<file path="src/rtl/enhanced_stopwatch_command_interface_if.sv">
// RX FIFO read-side bundle between the UART receive FIFO and the command decoder.
// The FIFO side drives head byte and empty flag; the decoder drives the pop strobe.
interface enhanced_stopwatch_command_interface_if;
    logic       i_rx_empty;
    logic [7:0] i_rx_data;
    logic       o_rx_rd;

    modport master (output i_rx_empty, output i_rx_data, input o_rx_rd);
    modport slave  (input i_rx_empty, input i_rx_data, output o_rx_rd);
endinterface

</file>
<file path="src/rtl/enhanced_stopwatch_command_interface.sv">
// Stopwatch command decoder: pops ASCII bytes from the RX FIFO, decodes single-char
// commands and the "sD.DD.D" preset sequence, and drives stopwatch control pulses/levels.
module enhanced_stopwatch_command_interface #(
    parameter int unsigned TO_CYCLES = 100_000_000,
    parameter int unsigned TO_BITS   = 27
) (
    input  logic                                  i_clk,
    input  logic                                  i_reset,
    enhanced_stopwatch_command_interface_if.slave rx,
    output logic                                  o_clr,
    output logic                                  o_go,
    output logic                                  o_up,
    output logic                                  o_send,
    output logic                                  o_load,
    output logic [3:0]                            o_ld3,
    output logic [3:0]                            o_ld2,
    output logic [3:0]                            o_ld1,
    output logic [3:0]                            o_ld0,
    output logic                                  o_err
);

    typedef enum logic [2:0] {IDLE, P3, P2, P1, P0} state_t;

    localparam logic [TO_BITS-1:0] TO_LAST = TO_BITS'(TO_CYCLES - 1);

    state_t               state_q, state_d;
    logic [TO_BITS-1:0]   cnt_q, cnt_d;
    logic                 go_q, go_d, up_q, up_d;
    logic                 clr_q, clr_d, send_q, send_d, load_q, load_d, err_q, err_d;
    logic [3:0]           sh3_q, sh3_d, sh2_q, sh2_d, sh1_q, sh1_d;
    logic [3:0]           ld3_q, ld3_d, ld2_q, ld2_d, ld1_q, ld1_d, ld0_q, ld0_d;

    logic       pop;
    logic [7:0] byte_in;
    logic [7:0] ch;
    logic       is_digit;
    logic [3:0] digit;

    function automatic logic [7:0] to_lower(input logic [7:0] c);
        to_lower = (c >= 8'h41 && c <= 8'h5A) ? (c | 8'h20) : c;
    endfunction

    assign pop        = !rx.i_rx_empty;
    assign rx.o_rx_rd = pop;
    assign byte_in    = rx.i_rx_data;
    assign ch         = to_lower(byte_in);
    assign is_digit   = (byte_in >= 8'h30) && (byte_in <= 8'h39);
    assign digit      = byte_in[3:0];

    always_comb begin
        state_d = state_q;
        cnt_d   = cnt_q;
        go_d    = go_q;
        up_d    = up_q;
        clr_d   = 1'b0;
        send_d  = 1'b0;
        load_d  = 1'b0;
        err_d   = 1'b0;
        sh3_d   = sh3_q;
        sh2_d   = sh2_q;
        sh1_d   = sh1_q;
        ld3_d   = ld3_q;
        ld2_d   = ld2_q;
        ld1_d   = ld1_q;
        ld0_d   = ld0_q;

        if (state_q == IDLE) begin
            cnt_d = '0;
            if (pop) begin
                case (ch)
                    "c":                   clr_d  = 1'b1;
                    "g":                   go_d   = 1'b1;
                    "p":                   go_d   = 1'b0;
                    "u":                   up_d   = 1'b1;
                    "d":                   up_d   = 1'b0;
                    "r":                   send_d = 1'b1;
                    "s":                   state_d = P3;
                    8'h0A, 8'h0D, 8'h20: ;
                    default:               err_d  = 1'b1;
                endcase
            end
        end else if (pop) begin
            // '.' separators are skipped after the first digit without touching the timeout
            if (byte_in == 8'h2E && state_q != P3) begin
                cnt_d = cnt_q;
            end else if (is_digit && !(state_q == P2 && byte_in > 8'h35)) begin
                cnt_d = '0;
                case (state_q)
                    P3: begin sh3_d = digit; state_d = P2; end
                    P2: begin sh2_d = digit; state_d = P1; end
                    P1: begin sh1_d = digit; state_d = P0; end
                    default: begin
                        ld3_d   = sh3_q;
                        ld2_d   = sh2_q;
                        ld1_d   = sh1_q;
                        ld0_d   = digit;
                        load_d  = 1'b1;
                        state_d = IDLE;
                    end
                endcase
            end else begin
                cnt_d   = '0;
                err_d   = 1'b1;
                state_d = IDLE;
            end
        end else if (cnt_q == TO_LAST) begin
            cnt_d   = '0;
            err_d   = 1'b1;
            state_d = IDLE;
        end else begin
            cnt_d = cnt_q + 1'b1;
        end
    end

    always_ff @(posedge i_clk) begin
        if (i_reset) begin
            state_q <= IDLE;
            cnt_q   <= '0;
            go_q    <= 1'b0;
            up_q    <= 1'b1;
            clr_q   <= 1'b0;
            send_q  <= 1'b0;
            load_q  <= 1'b0;
            err_q   <= 1'b0;
            sh3_q   <= '0;
            sh2_q   <= '0;
            sh1_q   <= '0;
            ld3_q   <= '0;
            ld2_q   <= '0;
            ld1_q   <= '0;
            ld0_q   <= '0;
        end else begin
            state_q <= state_d;
            cnt_q   <= cnt_d;
            go_q    <= go_d;
            up_q    <= up_d;
            clr_q   <= clr_d;
            send_q  <= send_d;
            load_q  <= load_d;
            err_q   <= err_d;
            sh3_q   <= sh3_d;
            sh2_q   <= sh2_d;
            sh1_q   <= sh1_d;
            ld3_q   <= ld3_d;
            ld2_q   <= ld2_d;
            ld1_q   <= ld1_d;
            ld0_q   <= ld0_d;
        end
    end

    assign o_clr  = clr_q;
    assign o_go   = go_q;
    assign o_up   = up_q;
    assign o_send = send_q;
    assign o_load = load_q;
    assign o_err  = err_q;
    assign o_ld3  = ld3_q;
    assign o_ld2  = ld2_q;
    assign o_ld1  = ld1_q;
    assign o_ld0  = ld0_q;

endmodule

</file>
<file path="src/flat_wrapper.sv">
// flat-port wrapper written by rule: the top's interface ports become plain ports
module enhanced_stopwatch_command_interface_flat 
#(
    parameter int unsigned TO_CYCLES = 100_000_000,
    parameter int unsigned TO_BITS   = 27
)
  (i_clk, i_reset, o_clr, o_go, o_up, o_send, o_load, o_ld3, o_ld2, o_ld1, o_ld0, o_err, rx_i_rx_empty, rx_i_rx_data, rx_o_rx_rd);
  enhanced_stopwatch_command_interface_if rx_i ();
  input  logic i_clk;
  input  logic i_reset;
  output logic o_clr;
  output logic o_go;
  output logic o_up;
  output logic o_send;
  output logic o_load;
  output logic [3:0] o_ld3;
  output logic [3:0] o_ld2;
  output logic [3:0] o_ld1;
  output logic [3:0] o_ld0;
  output logic o_err;
  input wire logic [$bits(rx_i.i_rx_empty)-1:0] rx_i_rx_empty;
  input wire logic [$bits(rx_i.i_rx_data)-1:0] rx_i_rx_data;
  output wire logic [$bits(rx_i.o_rx_rd)-1:0] rx_o_rx_rd;
  assign rx_i.i_rx_empty = rx_i_rx_empty;
  assign rx_i.i_rx_data = rx_i_rx_data;
  assign rx_o_rx_rd = rx_i.o_rx_rd;
  enhanced_stopwatch_command_interface #(.TO_CYCLES(TO_CYCLES), .TO_BITS(TO_BITS)) u_core (.i_clk(i_clk), .i_reset(i_reset), .rx(rx_i), .o_clr(o_clr), .o_go(o_go), .o_up(o_up), .o_send(o_send), .o_load(o_load), .o_ld3(o_ld3), .o_ld2(o_ld2), .o_ld1(o_ld1), .o_ld0(o_ld0), .o_err(o_err));
endmodule
</file>
<file path="config.mk">
export PLATFORM = asap7
export DESIGN_NAME = enhanced_stopwatch_command_interface_flat
export DESIGN_NICKNAME = d
export VERILOG_FILES = /design/src/rtl/enhanced_stopwatch_command_interface_if.sv /design/src/rtl/enhanced_stopwatch_command_interface.sv /design/src/flat_wrapper.sv
export SDC_FILE = /design/constraint.sdc
export NUM_CORES = 1
export LEC_CHECK = 0
export ABC_CLOCK_PERIOD_IN_PS = 230
export BUFFER_PORTS_ARGS = -buffer_cell BUFx2_ASAP7_75t_R
export CAP_MARGIN = 0
export CELL_PAD_IN_SITES_DETAIL_PLACEMENT = 2
export CELL_PAD_IN_SITES_GLOBAL_PLACEMENT = 2
export CORE_UTILIZATION = 35
export CORNER = BC
export CTS_CLUSTER_SIZE = 28
export DETAILED_ROUTE_END_ITERATION = 8
export GPL_ROUTABILITY_DRIVEN = 0
export PLACE_DENSITY = 0.82
export SLEW_MARGIN = 20
export SYNTH_ARGS = -nofsm -noshare
export SYNTH_HDL_FRONTEND = slang
export SYNTH_SLANG_ARGS = --single-unit
</file>
<file path="constraint.sdc">
# times in ps, capacitances in fF
create_clock -name i_clk -period 230 [get_ports i_clk]
set_input_delay 23 -clock i_clk [delete_from_list [all_inputs] [get_ports i_clk]]
set_output_delay 23 -clock i_clk [all_outputs]
set_load 5 [all_outputs]
</file>
# [After elaboration in Yosys (flattened, before gate mapping)]
# Cells that the tools add are included.
[word_totals] out_inout_bits=23 elab_cells=93 reg_bits=64 inputBits=11
[classes] order_cmp=5 eq_ne=21 mux=24 n_bitwise=5 n_reduce_logical=22 n_addsub=1
[op_table] cell="27-bit 2-to-1 mux" count=3
[op_table] cell="8-bit by 7-bit equality test with 1-bit output (second input constant)" count=7
[op_table] cell="27-bit by 1-bit adder with 27-bit output (second input constant)" count=1
[op_table] cell="27-bit equality test (second input constant)" count=1
[op_table] cell="3-bit 2-to-1 mux" count=7
[op_table] cell="5-bit AND reduction" count=4
[op_table] cell="8-bit by 4-bit equality test with 1-bit output (second input constant)" count=2
[op_table] cell="8-bit by 6-bit equality test with 1-bit output (second input constant)" count=2
[op_table] cell="1-bit 2-to-1 mux" count=10
[op_table] cell="10-bit OR reduction" count=1
[op_table] cell="3-bit one-hot mux with 3 select lines" count=1
[op_table] cell="8-bit by 6-bit greater-or-equal comparator with 1-bit output (second input constant)" count=1
[op_table] cell="8-bit by 7-bit greater-or-equal comparator with 1-bit output (second input constant)" count=1
[op_table] cell="8-bit by 6-bit > comparator with 1-bit output (second input constant)" count=1
[op_table] cell="8-bit by 6-bit <= comparator with 1-bit output (second input constant)" count=1
[op_table] cell="8-bit by 7-bit <= comparator with 1-bit output (second input constant)" count=1
[op_table] cell="3-bit by 2-bit equality test with 1-bit output (second input constant)" count=2
[op_table] cell="6-bit 2-to-1 mux" count=1
[op_table] cell="2-bit != test (second input constant)" count=3
[op_table] cell="3-bit AND reduction" count=2
[op_table] cell="3-bit OR reduction" count=2
[op_table] cell="1-bit logical AND" count=5
[op_table] cell="1-bit inverter" count=5
[op_table] cell="5-bit OR reduction" count=1
[op_table] cell="10 further kinds" count=13

# [Longest topological paths before layout]
# Gate-level depths: netlist (run 1).
[logic_depth] depth_word=8 mapped_depth=9 mapped_depth_nobuf=6

# [Worst setup path after synthesis (run 1)]
# OpenSTA, ideal clock, no wires.
[synth_timing] path_kind="flip-flop to flip-flop" startpoint="register u_core.cnt_q[0]" endpoint="register u_core.cnt_q[22]" t_required_ps=215.0 arrival_ps=235.9 setup_time_ps=15.0 stages_incl_launch_ff=9 setup_slack_ps=-20.9 period_less_slack_ps=250.9 n_path_buf=2 cell_sequence="DFFHQNx1 OR4x2 OR4x1 BUFx6f OR3x2 OR3x1 BUFx6f XOR2x2 AND2x2"
[synth_between] elab_chain_cells=3
[synth_lines] element="start: declaration" line="enhanced_stopwatch_command_interface.sv:27" source="logic [TO_BITS-1:0] cnt_q, cnt_d;"
[synth_lines] element="start signal: assignment" line="enhanced_stopwatch_command_interface.sv:134" source="cnt_q <= cnt_d;"
[synth_lines] element="27-bit by 1-bit adder with 27-bit output / 27-bit equality test (equally long branches)" line="enhanced_stopwatch_command_interface.sv:111, enhanced_stopwatch_command_interface.sv:106"
[synth_lines] element="27-bit 2-to-1 mux (*)" line="enhanced_stopwatch_command_interface.sv:106" source="end else if (cnt_q == TO_LAST) begin"
[synth_lines] element="27-bit 2-to-1 mux (*)" line="enhanced_stopwatch_command_interface.sv:82" source="end else if (pop) begin"
# Every way passes the cells marked *; elsewhere a longest branch is shown, timed or not.
# A chain may end at the register's enable or synchronous reset.

# [Worst setup path in the final report (run 1)]
[layout_timing] startpoint="register u_core.cnt_q[3]" endpoint="register u_core.cnt_q[26]"
# Same word-level chain as after synthesis.

==> results of run 1 <==
routing by layer:
metal	vias up	global-route usage
M5	0	0.0224
M2	1996	0.158
M1	1493	-
M6	0	0
M4	26	0.0202
M3	107	0.145
M7	-	0
power by group:
group          internal (W)  leakage, nW  switching [W]
logic             0.0000206         27.9      0.0000334
clock network      0.000212         1.82       0.000173
registers          0.000418         10.5    0.000000336
final cells by class:
cell class	instances	area [um^2]
fill	859	78.7
multi-input combinational	247	25.8
sequential	64	18.7
timing repair buffer	75	6.40
tap	86	2.51
inverter	56	2.45
clock buffer	13	1.82
clock inverter	3	0.335
critical path: cells and delay by family (launching register included):
family,cells,cell delay [ps]
buffers and inverters,1,16
flip-flops,1,39
AND/OR/NAND/NOR,4,132
AO/OA/AOI/OAI,2,35
metrics by stage:
stage / setup WS, ps / hold WS (ps)
after floorplan: -20.8 / 31.1
after global placement: 1.64 / 40.7
after detailed placement: -1.80 / 41.4
after CTS: 1.41 / 2.38
after global routing: -0.561 / 2.17
final: 4.61 / 4.40
state kept, by name (all words and copies together) (netlist names):
signal and count:
u_core.o_send 1, u_core.o_ld1 4, u_core.o_load 1, u_core.cnt_q 27, u_core.sh2_q 4, u_core.o_clr 1, u_core.o_up 1, u_core.o_ld2 4
u_core.o_go 1, u_core.o_ld0 4, u_core.o_err 1, u_core.sh1_q 4, u_core.state_q 3, u_core.o_ld3 4, u_core.sh3_q 4
worst max path at each step:
stage / slack (ps) / cells after the start / startpoint / end
3_5_place_dp: -2 / 7 / u_core.cnt_q[2] / u_core.cnt_q[24]
4_1_cts: 1 / 7 / u_core.cnt_q[2] / u_core.cnt_q[26]
5_1_grt: -0.6 / 7 / u_core.cnt_q[3] / u_core.cnt_q[24]
3_3_place_gp: 2 / 7 / u_core.cnt_q[3] / u_core.cnt_q[24]
6_report: 5 / 7 / u_core.cnt_q[3] / u_core.cnt_q[26]
2_1_floorplan: -21 / 8 / u_core.cnt_q[0] / u_core.cnt_q[22]
synth_stat cells (all sizes together):
library cell  instances
AND2                  8
AND3                 13
AND4                  6
AND5                  5
AO21                 25
AO22                  1
AO32                  2
AOI21                10
AOI211                4
BUF                  27
DFFHQN               64
INV                  56
NAND2                35
NOR2                  7
NOR3                  7
OA21                 13
OA211                32
OAI21                10
OAI22                 1
OR2                  15
OR3                  24
OR4                  16
OR5                  10
XOR2                  3
what timing repair did:
item | CTS | global route
setup endpoints to repair | 0 | 6
gates resized for setup | 0 | 2
setup buffers | 0 | 3
hold buffers | 2 | 0
endpoints found under the hold margin | 4 | 0
kinds of logic (layout without fill, tap and decap cells):
| logic type | Yosys count | in the layout |
|---|---|---|
| DFF | 64 | 64 |
| and+or+nand+nor | 146 | 146 |
| AOI/OAI and AO/OA | 98 | 98 |
| xor gates and xnor gates | 3 | 3 |
| buffers and inverters | 83 | 147 |
==> run summary, run 1 <==
Share of cells above drive strength 1: 0.384
Final hold viol count: 0
Slew @ Worst Pin: 69.8 ps
Final Core Density: 0.424
Crit path capture type: flop
N_diodes: 0
Post-synthesis compound-gate area fraction: 0.220
DRT M2 WL: 472 um
Wire length on M4: 48 um
Cell leakage power: 40.3 nW
Synth top area cells: DFFHQNx1 (38%), OA211x2 (7.6%), NAND2x1 (6.2%), INVx1 (5.0%), AO21x1 (4.5%)
Vias per cell: 6.66
Peak supply drop: 4340 uV
Most frequent cells in the layout: DFFHQNx1 (64), INVx1 (56), BUFx2 (35)
First-pass GRT wire length: 1770 um
Post-Route WL: 1100 um
Placed Area: 55.4 um^2
Bufs on Longest Clock Path: 2
Final period util: 0.980
Simple-Gate Fraction of Synth Area: 0.295
Final nets: 464
Fmax: 4440 MHz
Xor and xnor fraction of the mapped netlist area: 0.00980
Final setup viols: 0
Vias in the first global route: 3609
Hold Startpoint: i_reset
Gate Count Post-Synth: 394
Mean Syn Cell Area: 0.125 um^2
Worst hold endpoint: u_core.state_q[2]
Clk sinks: 64
Post-route cell area: 58.0 um^2
Register-to-Register Path Depth: 7
Critical path class: flop to flop
Slew HR: 0.782
H-Tree Depth: 3
Required @ worst endpoint: 275 ps
WL per Instance: 2.02 um
Num CTS Buffers: 9
M3 routed WL: 553 um
Min Tclk post-route: 225 ps
Setup_tns: 0 ps
Remaining Overflow, GRT: 0
Largest net degree at the start of global routing: 32
Arr. time, crit path: 271 ps
Highest routed metal layer: M5
RSZ-0062 raised after global routing: true
Synthesis-to-finish area growth: 18.2%
Commonest non-fill, non-tap cell in the layout: DFFHQNx1
Final slew viol count: 0
Library cells used by synthesis: 33
Row count: 43
FF-to-FF setup slack: 5 ps
Core area: 137 um^2
Top cell type's share of synthesized area: 0.380
Post-synth net total: 405
Die Height: 13.8 um
Critical-path top delay cell: DFFHQNx1
Worst reg2reg path startpoint: u_core.cnt_q[3]
Worst-path fanout max: 6
Total track usage: 0.0713
Dpl cells: 523
Synth area leader: DFFHQNx1
Die Area: 192 um^2
Max Cap Viol: 0
Finished Layout Cells: 544
Reg2Reg Capture Point: u_core.cnt_q[26]
Pwr dens: 14800 mW/mm^2
Residual DRC: 0
Hpwl dp: 832 um
Hold path cells: 3
DR pass1 iterations: 4
Total power: 0.000858 W
Clock skew: 3.17 ps
Vias: 3622
Outcome: completed
CTS clk-pin slew, worst paths: 16 ps
CTS tree: done
Initial Utilization: 0.359
Fraction of the mapped netlist area in adder cells: 0
Die X: 13.8 um
Worst min path class: input port to flop
Flops & latches, synth: 64
CP Launch Type: flop
Synth warnings: 1
Iteration-0 DRC Markers: 78
Largest family of logic cells by synthesized area: simple AND/OR/NAND/NOR gates
Clk Latency, worst-skew pair: 47 ps
Root Driver: BUFx4
Sequential fraction of the synthesis area: 0.380
Critical-path cell list: OR4x2 > OR4x2 > OR5x1 > AND2x4 > OA21x2 > BUFx3 > OA21x2
Final antenna-violating net count: 0
IO buf count: 33
Critical path's largest stage delay: 39 ps
I/O pins: 34
Synthesized cell area: 49.1 um^2
No activity file was read; power rests on OpenSTA's default activity.
==> inputs of run 2 (changes only) <==
--- a/config.mk
+++ b/config.mk
@@ -7,3 +7,3 @@
 export LEC_CHECK = 0
-export ABC_CLOCK_PERIOD_IN_PS = 230
+export ABC_CLOCK_PERIOD_IN_PS = 265
 export BUFFER_PORTS_ARGS = -buffer_cell BUFx2_ASAP7_75t_R
@@ -12,3 +12,3 @@
 export CELL_PAD_IN_SITES_GLOBAL_PLACEMENT = 2
-export CORE_UTILIZATION = 35
+export CORE_UTILIZATION = 42
 export CORNER = BC
@@ -17,3 +17,3 @@
 export GPL_ROUTABILITY_DRIVEN = 0
-export PLACE_DENSITY = 0.82
+export PLACE_DENSITY = 0.91
 export SLEW_MARGIN = 20
==> constraint.sdc (replaced) <==
# times in ps, capacitances in fF
create_clock -name i_clk -period 265 [get_ports i_clk]
set_input_delay 53 -clock i_clk [delete_from_list [all_inputs] [get_ports i_clk]]
set_output_delay 53 -clock i_clk [all_outputs]
set_load 5 [all_outputs]
==> run summary, run 2 (synthesis gave the netlist of run 1 again) <==
Crit path capture type: flop (unchanged)
Fmax: 4070 MHz (was 4440 MHz)
Final Core Density: 0.486 (was 0.424)
Critical path class: flop to flop (unchanged)
CTS clk-pin slew, worst paths: 17 ps (was 16 ps)
Most frequent cells in the layout: DFFHQNx1 (64), INVx1 (56), NAND2x1 (35) (was DFFHQNx1 (64), INVx1 (56), BUFx2 (35))
Bufs on Longest Clock Path: 2 (unchanged)
Post-route cell area: 55.0 um^2 (was 58.0 um^2)
Worst min path class: input port to flop (unchanged)
Vias per cell: 7.21 (was 6.66)
Commonest non-fill, non-tap cell in the layout: DFFHQNx1 (unchanged)
Residual DRC: 0 (unchanged)
Largest register by flop count: u_core.cnt_q (unchanged)
Largest net degree at the start of global routing: 32 (unchanged)
Worst-path fanout max: 8 (was 6)
Max reg flops: 27 (unchanged)
Core area: 113 um^2 (was 137 um^2)
IO buf count: 33 (unchanged)
Final slew viol count: 0 (unchanged)
Placed Area: 53.1 um^2 (was 55.4 um^2)
Hold path cells: 2 (was 3)
Num CTS Buffers: 9 (unchanged)
Remaining Overflow, GRT: 0 (unchanged)
Die Area: 164 um^2 (was 192 um^2)
Peak supply drop: 6050 uV (was 4340 uV)
Die Height: 12.8 um (was 13.8 um)
Outcome: completed (unchanged)
Root Driver: BUFx4 (unchanged)
Post-cts repair resize count: 0 (unchanged)
Total track usage: 0.0851 (was 0.0713)
DR pass1 iterations: 2 (was 4)
Worst reg2reg path startpoint: u_core.cnt_q[3] (unchanged)
WL per Instance: 2.19 um (was 2.02 um)
Final setup viols: 0 (unchanged)
Clk Latency, worst-skew pair: 46 ps (was 47 ps)
Reg2Reg Capture Point: u_core.cnt_q[23] (was u_core.cnt_q[26])
Share of cells above drive strength 1: 0.341 (was 0.384)
Clock skew: 2.84 ps (was 3.17 ps)
FF-to-FF setup slack: 19 ps (was 5 ps)
Row count: 39 (was 43)
Final antenna-violating net count: 0 (unchanged)
Slew @ Worst Pin: 80.4 ps (was 69.8 ps)
Clk sinks: 64 (unchanged)
Max Cap Viol: 0 (unchanged)
Finished Layout Cells: 509 (was 544)
Hpwl dp: 802 um (was 832 um)
CP Launch Type: flop (unchanged)
Iteration-0 DRC Markers: 63 (was 78)
Hold Startpoint: i_reset (unchanged)
Setup_tns: 0 ps (unchanged)
Vias in the first global route: 3704 (was 3609)
Register-to-Register Path Depth: 6 (was 7)
Dpl cells: 494 (was 523)
RSZ-0062 raised after global routing: false (was true)
Arr. time, crit path: 290 ps (was 271 ps)
Post-Route WL: 1120 um (was 1100 um)
Critical Path Source: u_core.cnt_q[3] (unchanged)
Synthesis-to-finish area growth: 12.1% (was 18.2%)
CTS tree: done (unchanged)
Critical path endpoint: u_core.cnt_q[23] (was u_core.cnt_q[26])
Final nets: 438 (was 464)
Hold Buf Count CTS: 0 (was 2)
Slew HR: 0.749 (was 0.782)
Final period util: 0.927 (was 0.980)
Pwr dens: 13200 mW/mm^2 (was 14800 mW/mm^2)
Final hold viol count: 0 (unchanged)
N_diodes: 0 (unchanged)
I/O pins: 34 (unchanged)
Die X: 12.8 um (was 13.8 um)
First-pass GRT wire length: 1800 um (was 1770 um)
H-Tree Depth: 3 (unchanged)
Setup Fix Bufs, Post-CTS: 0 (unchanged)
Vias: 3672 (was 3622)
Required @ worst endpoint: 310 ps (was 275 ps)
Min Tclk post-route: 246 ps (was 225 ps)
Initial Utilization: 0.434 (was 0.359)
Cell leakage power: 36.1 nW (was 40.3 nW)
==> run 2: worst min path at each step <==
stage / endpoint / slack, ps
global route: u_core.state_q[2] / 21
floorplan: u_core.sh2_q[3] / 39
finish: u_core.state_q[2] / 22
detailed placement: u_core.sh2_q[3] / 42
CTS: u_core.state_q[2] / 22
global placement: u_core.sh2_q[3] / 41
==> run 2: worst max-delay path: stages (launching register included) <==
cell	delay, ps
DFFHQNx1	46
OR4x2	40
OR4x2	41
OR5x1	38
AND2x4	22
OA21x2	25
OA211x2	30
==> run 2: cell type report <==
cell class                 instances  area (um^2)
fill                             765         58.1
multi-input combinational        247         25.8
inverter                          56         2.45
clock buffer                      12         1.71
timing repair buffer              49         3.92
clock inverter                     3        0.248
sequential                        64         18.7
tap                               78         2.27
==> run 2: per-stage QoR <==
step                total power (W)  hold slack (ps)  setup WS, ps
finish                     0.000724             22.3          19.3
global route               0.000738             20.8          14.6
CTS                        0.000725             22.1          20.7
detailed placement         0.000422             42.0          16.1
global placement           0.000421             41.2          21.3
floorplan                  0.000412             39.5          14.1
==> run 2: metal layers <==
layer / GRT usage / routed length [um] / vias up
M7: 0 / 0 / -
M6: 0 / 0 / 0
M5: 0.0233 / 25 / 0
M4: 0.0199 / 51 / 26
M3: 0.181 / 579 / 117
M2: 0.188 / 461 / 2089
M1: - / - / 1440
==> run 2: where the power goes <==
part | switching, W | leakage (nW) | total, W | internal (W)
clock | 0.000143 | 1.64 | 0.000315 | 0.000172
combinational | 0.0000288 | 23.9 | 0.0000453 | 0.0000165
sequential | 0.000000274 | 10.5 | 0.000364 | 0.000363
total | 0.000172 | 36.1 | 0.000724 | 0.000552
==> inputs of run 3 (changes only) <==
--- a/config.mk
+++ b/config.mk
@@ -7,3 +7,2 @@
 export LEC_CHECK = 0
-export ABC_CLOCK_PERIOD_IN_PS = 265
 export BUFFER_PORTS_ARGS = -buffer_cell BUFx2_ASAP7_75t_R
@@ -12,3 +11,3 @@
 export CELL_PAD_IN_SITES_GLOBAL_PLACEMENT = 2
-export CORE_UTILIZATION = 42
+export CORE_UTILIZATION = 30
 export CORNER = BC
@@ -17,3 +16,3 @@
 export GPL_ROUTABILITY_DRIVEN = 0
-export PLACE_DENSITY = 0.91
+export PLACE_DENSITY = 0.71
 export SLEW_MARGIN = 20
==> constraint.sdc (replaced) <==
# times in ps, capacitances in fF
create_clock -name i_clk -period 265 [get_ports i_clk]
set_input_delay 26.5 -clock i_clk [delete_from_list [all_inputs] [get_ports i_clk]]
set_output_delay 26.5 -clock i_clk [all_outputs]
set_load 5 [all_outputs]
==> run summary, run 3 (synthesis gave the netlist of run 1 again) <==
Outcome: completed (unchanged)
Vias per cell: 6.80 (was 7.21)
Vias: 3556 (was 3672)
Clock skew: 2.90 ps (was 2.84 ps)
Root Driver: BUFx4 (unchanged)
Part of the power in combinational logic: 0.059 (was 0.063)
Remaining Overflow, GRT: 0 (unchanged)
Crit path capture type: flop (unchanged)
Worst-path fanout max: 10 (was 8)
Total track usage: 0.0613 (was 0.0851)
Critical path class: flop to flop (unchanged)
Vias in the first global route: 3591 (was 3704)
Register-to-Register Path Depth: 6 (unchanged)
Hpwl dp: 762 um (was 802 um)
Critical-path top delay cell: OR3x1 (was DFFHQNx1)
Setup_tns: 0 ps (unchanged)
Final period util: 0.941 (was 0.927)
Flop pwr share: 0.487 (was 0.502)
Hold Buf Count CTS: 1 (was 0)
Post-route cell area: 55.3 um^2 (was 55.0 um^2)
Internal power: 0.000575 W (was 0.000552 W)
Worst reg2reg path startpoint: u_core.cnt_q[3] (unchanged)
CTS tree: done (unchanged)
Pwr dens: 13500 mW/mm^2 (was 13200 mW/mm^2)
Required @ worst endpoint: 304 ps (was 310 ps)
Iteration-0 DRC Markers: 80 (was 63)
Finished Layout Cells: 523 (was 509)
Die Height: 14.8 um (was 12.8 um)
Peak supply drop: 4260 uV (was 6050 uV)
WL per Instance: 2.00 um (was 2.19 um)
RSZ-0062 raised after global routing: false (unchanged)
Critical path's largest stage delay: 46 ps (about the same)
Max Cap Viol: 0 (unchanged)
Total power: 0.000747 W (was 0.000724 W)
Die X: 14.8 um (was 12.8 um)
Final antenna-violating net count: 0 (unchanged)
Final hold viol count: 0 (unchanged)
Sw Share: 0.230 (was 0.237)
Synthesis-to-finish area growth: 12.7% (was 12.1%)
Reg2Reg Capture Point: u_core.cnt_q[22] (was u_core.cnt_q[23])
Clk sinks: 64 (unchanged)
Initial Utilization: 0.303 (was 0.434)
First-pass GRT wire length: 1710 um (was 1800 um)
Dpl cells: 506 (was 494)
DR pass1 iterations: 3 (was 2)
IO buf count: 33 (unchanged)
Row count: 47 (was 39)
N_diodes: 0 (unchanged)
Commonest non-fill, non-tap cell in the layout: DFFHQNx1 (unchanged)
Num CTS Buffers: 9 (unchanged)
Max reg flops: 27 (unchanged)
Most frequent cells in the layout: DFFHQNx1 (64), INVx1 (56), BUFx2 (36) (was DFFHQNx1 (64), INVx1 (56), NAND2x1 (35))
CP Launch Type: flop (unchanged)
Fill cell count: 954 (was 765)
Share of cells above drive strength 1: 0.338 (was 0.341)
Cell leakage power: 35.6 nW (was 36.1 nW)
CTS clk-pin slew, worst paths: 17 ps (about the same)
Final slew viol count: 0 (unchanged)
Arr. time, crit path: 288 ps (was 290 ps)
Final nets: 435 (was 438)
Bufs on Longest Clock Path: 2 (unchanged)
Clock Power Share: 0.454 (was 0.435)
Min Tclk post-route: 249 ps (was 246 ps)
Post-cts repair resize count: 0 (unchanged)
Die Area: 219 um^2 (was 164 um^2)
Clk Latency, worst-skew pair: 46 ps (about the same)
Largest register by flop count: u_core.cnt_q (unchanged)
Critical path endpoint: u_core.cnt_q[22] (was u_core.cnt_q[23])
Post-Route WL: 1050 um (was 1120 um)
Placed Area: 53.1 um^2 (unchanged)
Critical Path Source: u_core.cnt_q[3] (unchanged)
Worst min path class: input port to flop (unchanged)
Critical-path cell list: OR4x2 > OR4x1 > OR3x2 > OR3x1 > XOR2x2 > AND2x2 (was OR4x2 > OR4x2 > OR5x1 > AND2x4 > OA21x2 > OA211x2)
Residual DRC: 0 (unchanged)
Final setup viols: 0 (unchanged)
Slew HR: 0.734 (was 0.749)
Fin Hold WS: 7.83 ps (was 22.3 ps)
Core area: 162 um^2 (was 113 um^2)
Switching power: 0.000172 W (about the same)
Setup Fix Bufs, Post-CTS: 0 (unchanged)
FF-to-FF setup slack: 16 ps (was 19 ps)
Fmax: 4010 MHz (was 4070 MHz)
I/O pins: 34 (unchanged)
H-Tree Depth: 3 (unchanged)
Slew @ Worst Pin: 85.1 ps (was 80.4 ps)
Largest net degree at the start of global routing: 32 (unchanged)
run 3: stage by stage:
step / setup WS (ps) / util
final: 15.7 / 0.342
after global routing: 8.18 / 0.342
after CTS: 15.2 / 0.342
after detailed placement: 12.6 / 0.328
after global placement: 15.2 / 0.328
after floorplan: 14.1 / -
run 3: area by class of cell:
class / count / area [um^2] / area share
Inverter: 56 / 2.45 / 0.0443
Sequential cell: 64 / 18.7 / 0.337
Clock inverter: 3 / 0.219 / 0.00395
Tap cell: 94 / 2.74 / 0.0496
Timing Repair Buffer: 46 / 3.53 / 0.0638
Multi-Input combinational cell: 247 / 25.8 / 0.466
Clock buffer: 13 / 1.94 / 0.0351
run 3: per-layer routing:
| layer | share of wire | routed length [um] | track usage |
|---|---|---|---|
| M7 | 0 | 0 | 0 |
| M4 | 0.041 | 43 | 0.0162 |
| M6 | 0 | 0 | 0 |
| M5 | 0.023 | 24 | 0.0192 |
| M2 | 0.46 | 484 | 0.144 |
| M3 | 0.47 | 494 | 0.119 |
run 3: power groups by stage:
stage               clock [W]  combinational [W]  sequential (W)
floorplan                   0          0.0000353        0.000377
global placement            0          0.0000435        0.000377
detailed placement          0          0.0000439        0.000377
CTS                  0.000344          0.0000443        0.000364
global route         0.000356          0.0000464        0.000363
finish               0.000339          0.0000440        0.000364
run 3: worst min path at each step:
| stage | from | end | slack (ps) | cells after the start |
|---|---|---|---|---|
| after detailed placement | u_core.sh2_q[3] | u_core.sh2_q[3] | 43 | 2 |
| final | i_reset | u_core.state_q[2] | 8 | 3 |
| after floorplan | i_reset | u_core.state_q[2] | 35 | 2 |
| after global routing | i_reset | u_core.state_q[2] | 6 | 3 |
| after CTS | i_reset | u_core.state_q[2] | 6 | 3 |
| after global placement | u_core.sh2_q[3] | u_core.sh2_q[3] | 42 | 2 |
run 3: critical path: cells and delay by family (launching register included):
| family | cells | cell delay (ps) |
|---|---|---|
| DFF | 1 | 44 |
| xor gates and xnor gates | 1 | 35 |
| and+or+nand+nor | 5 | 161 |
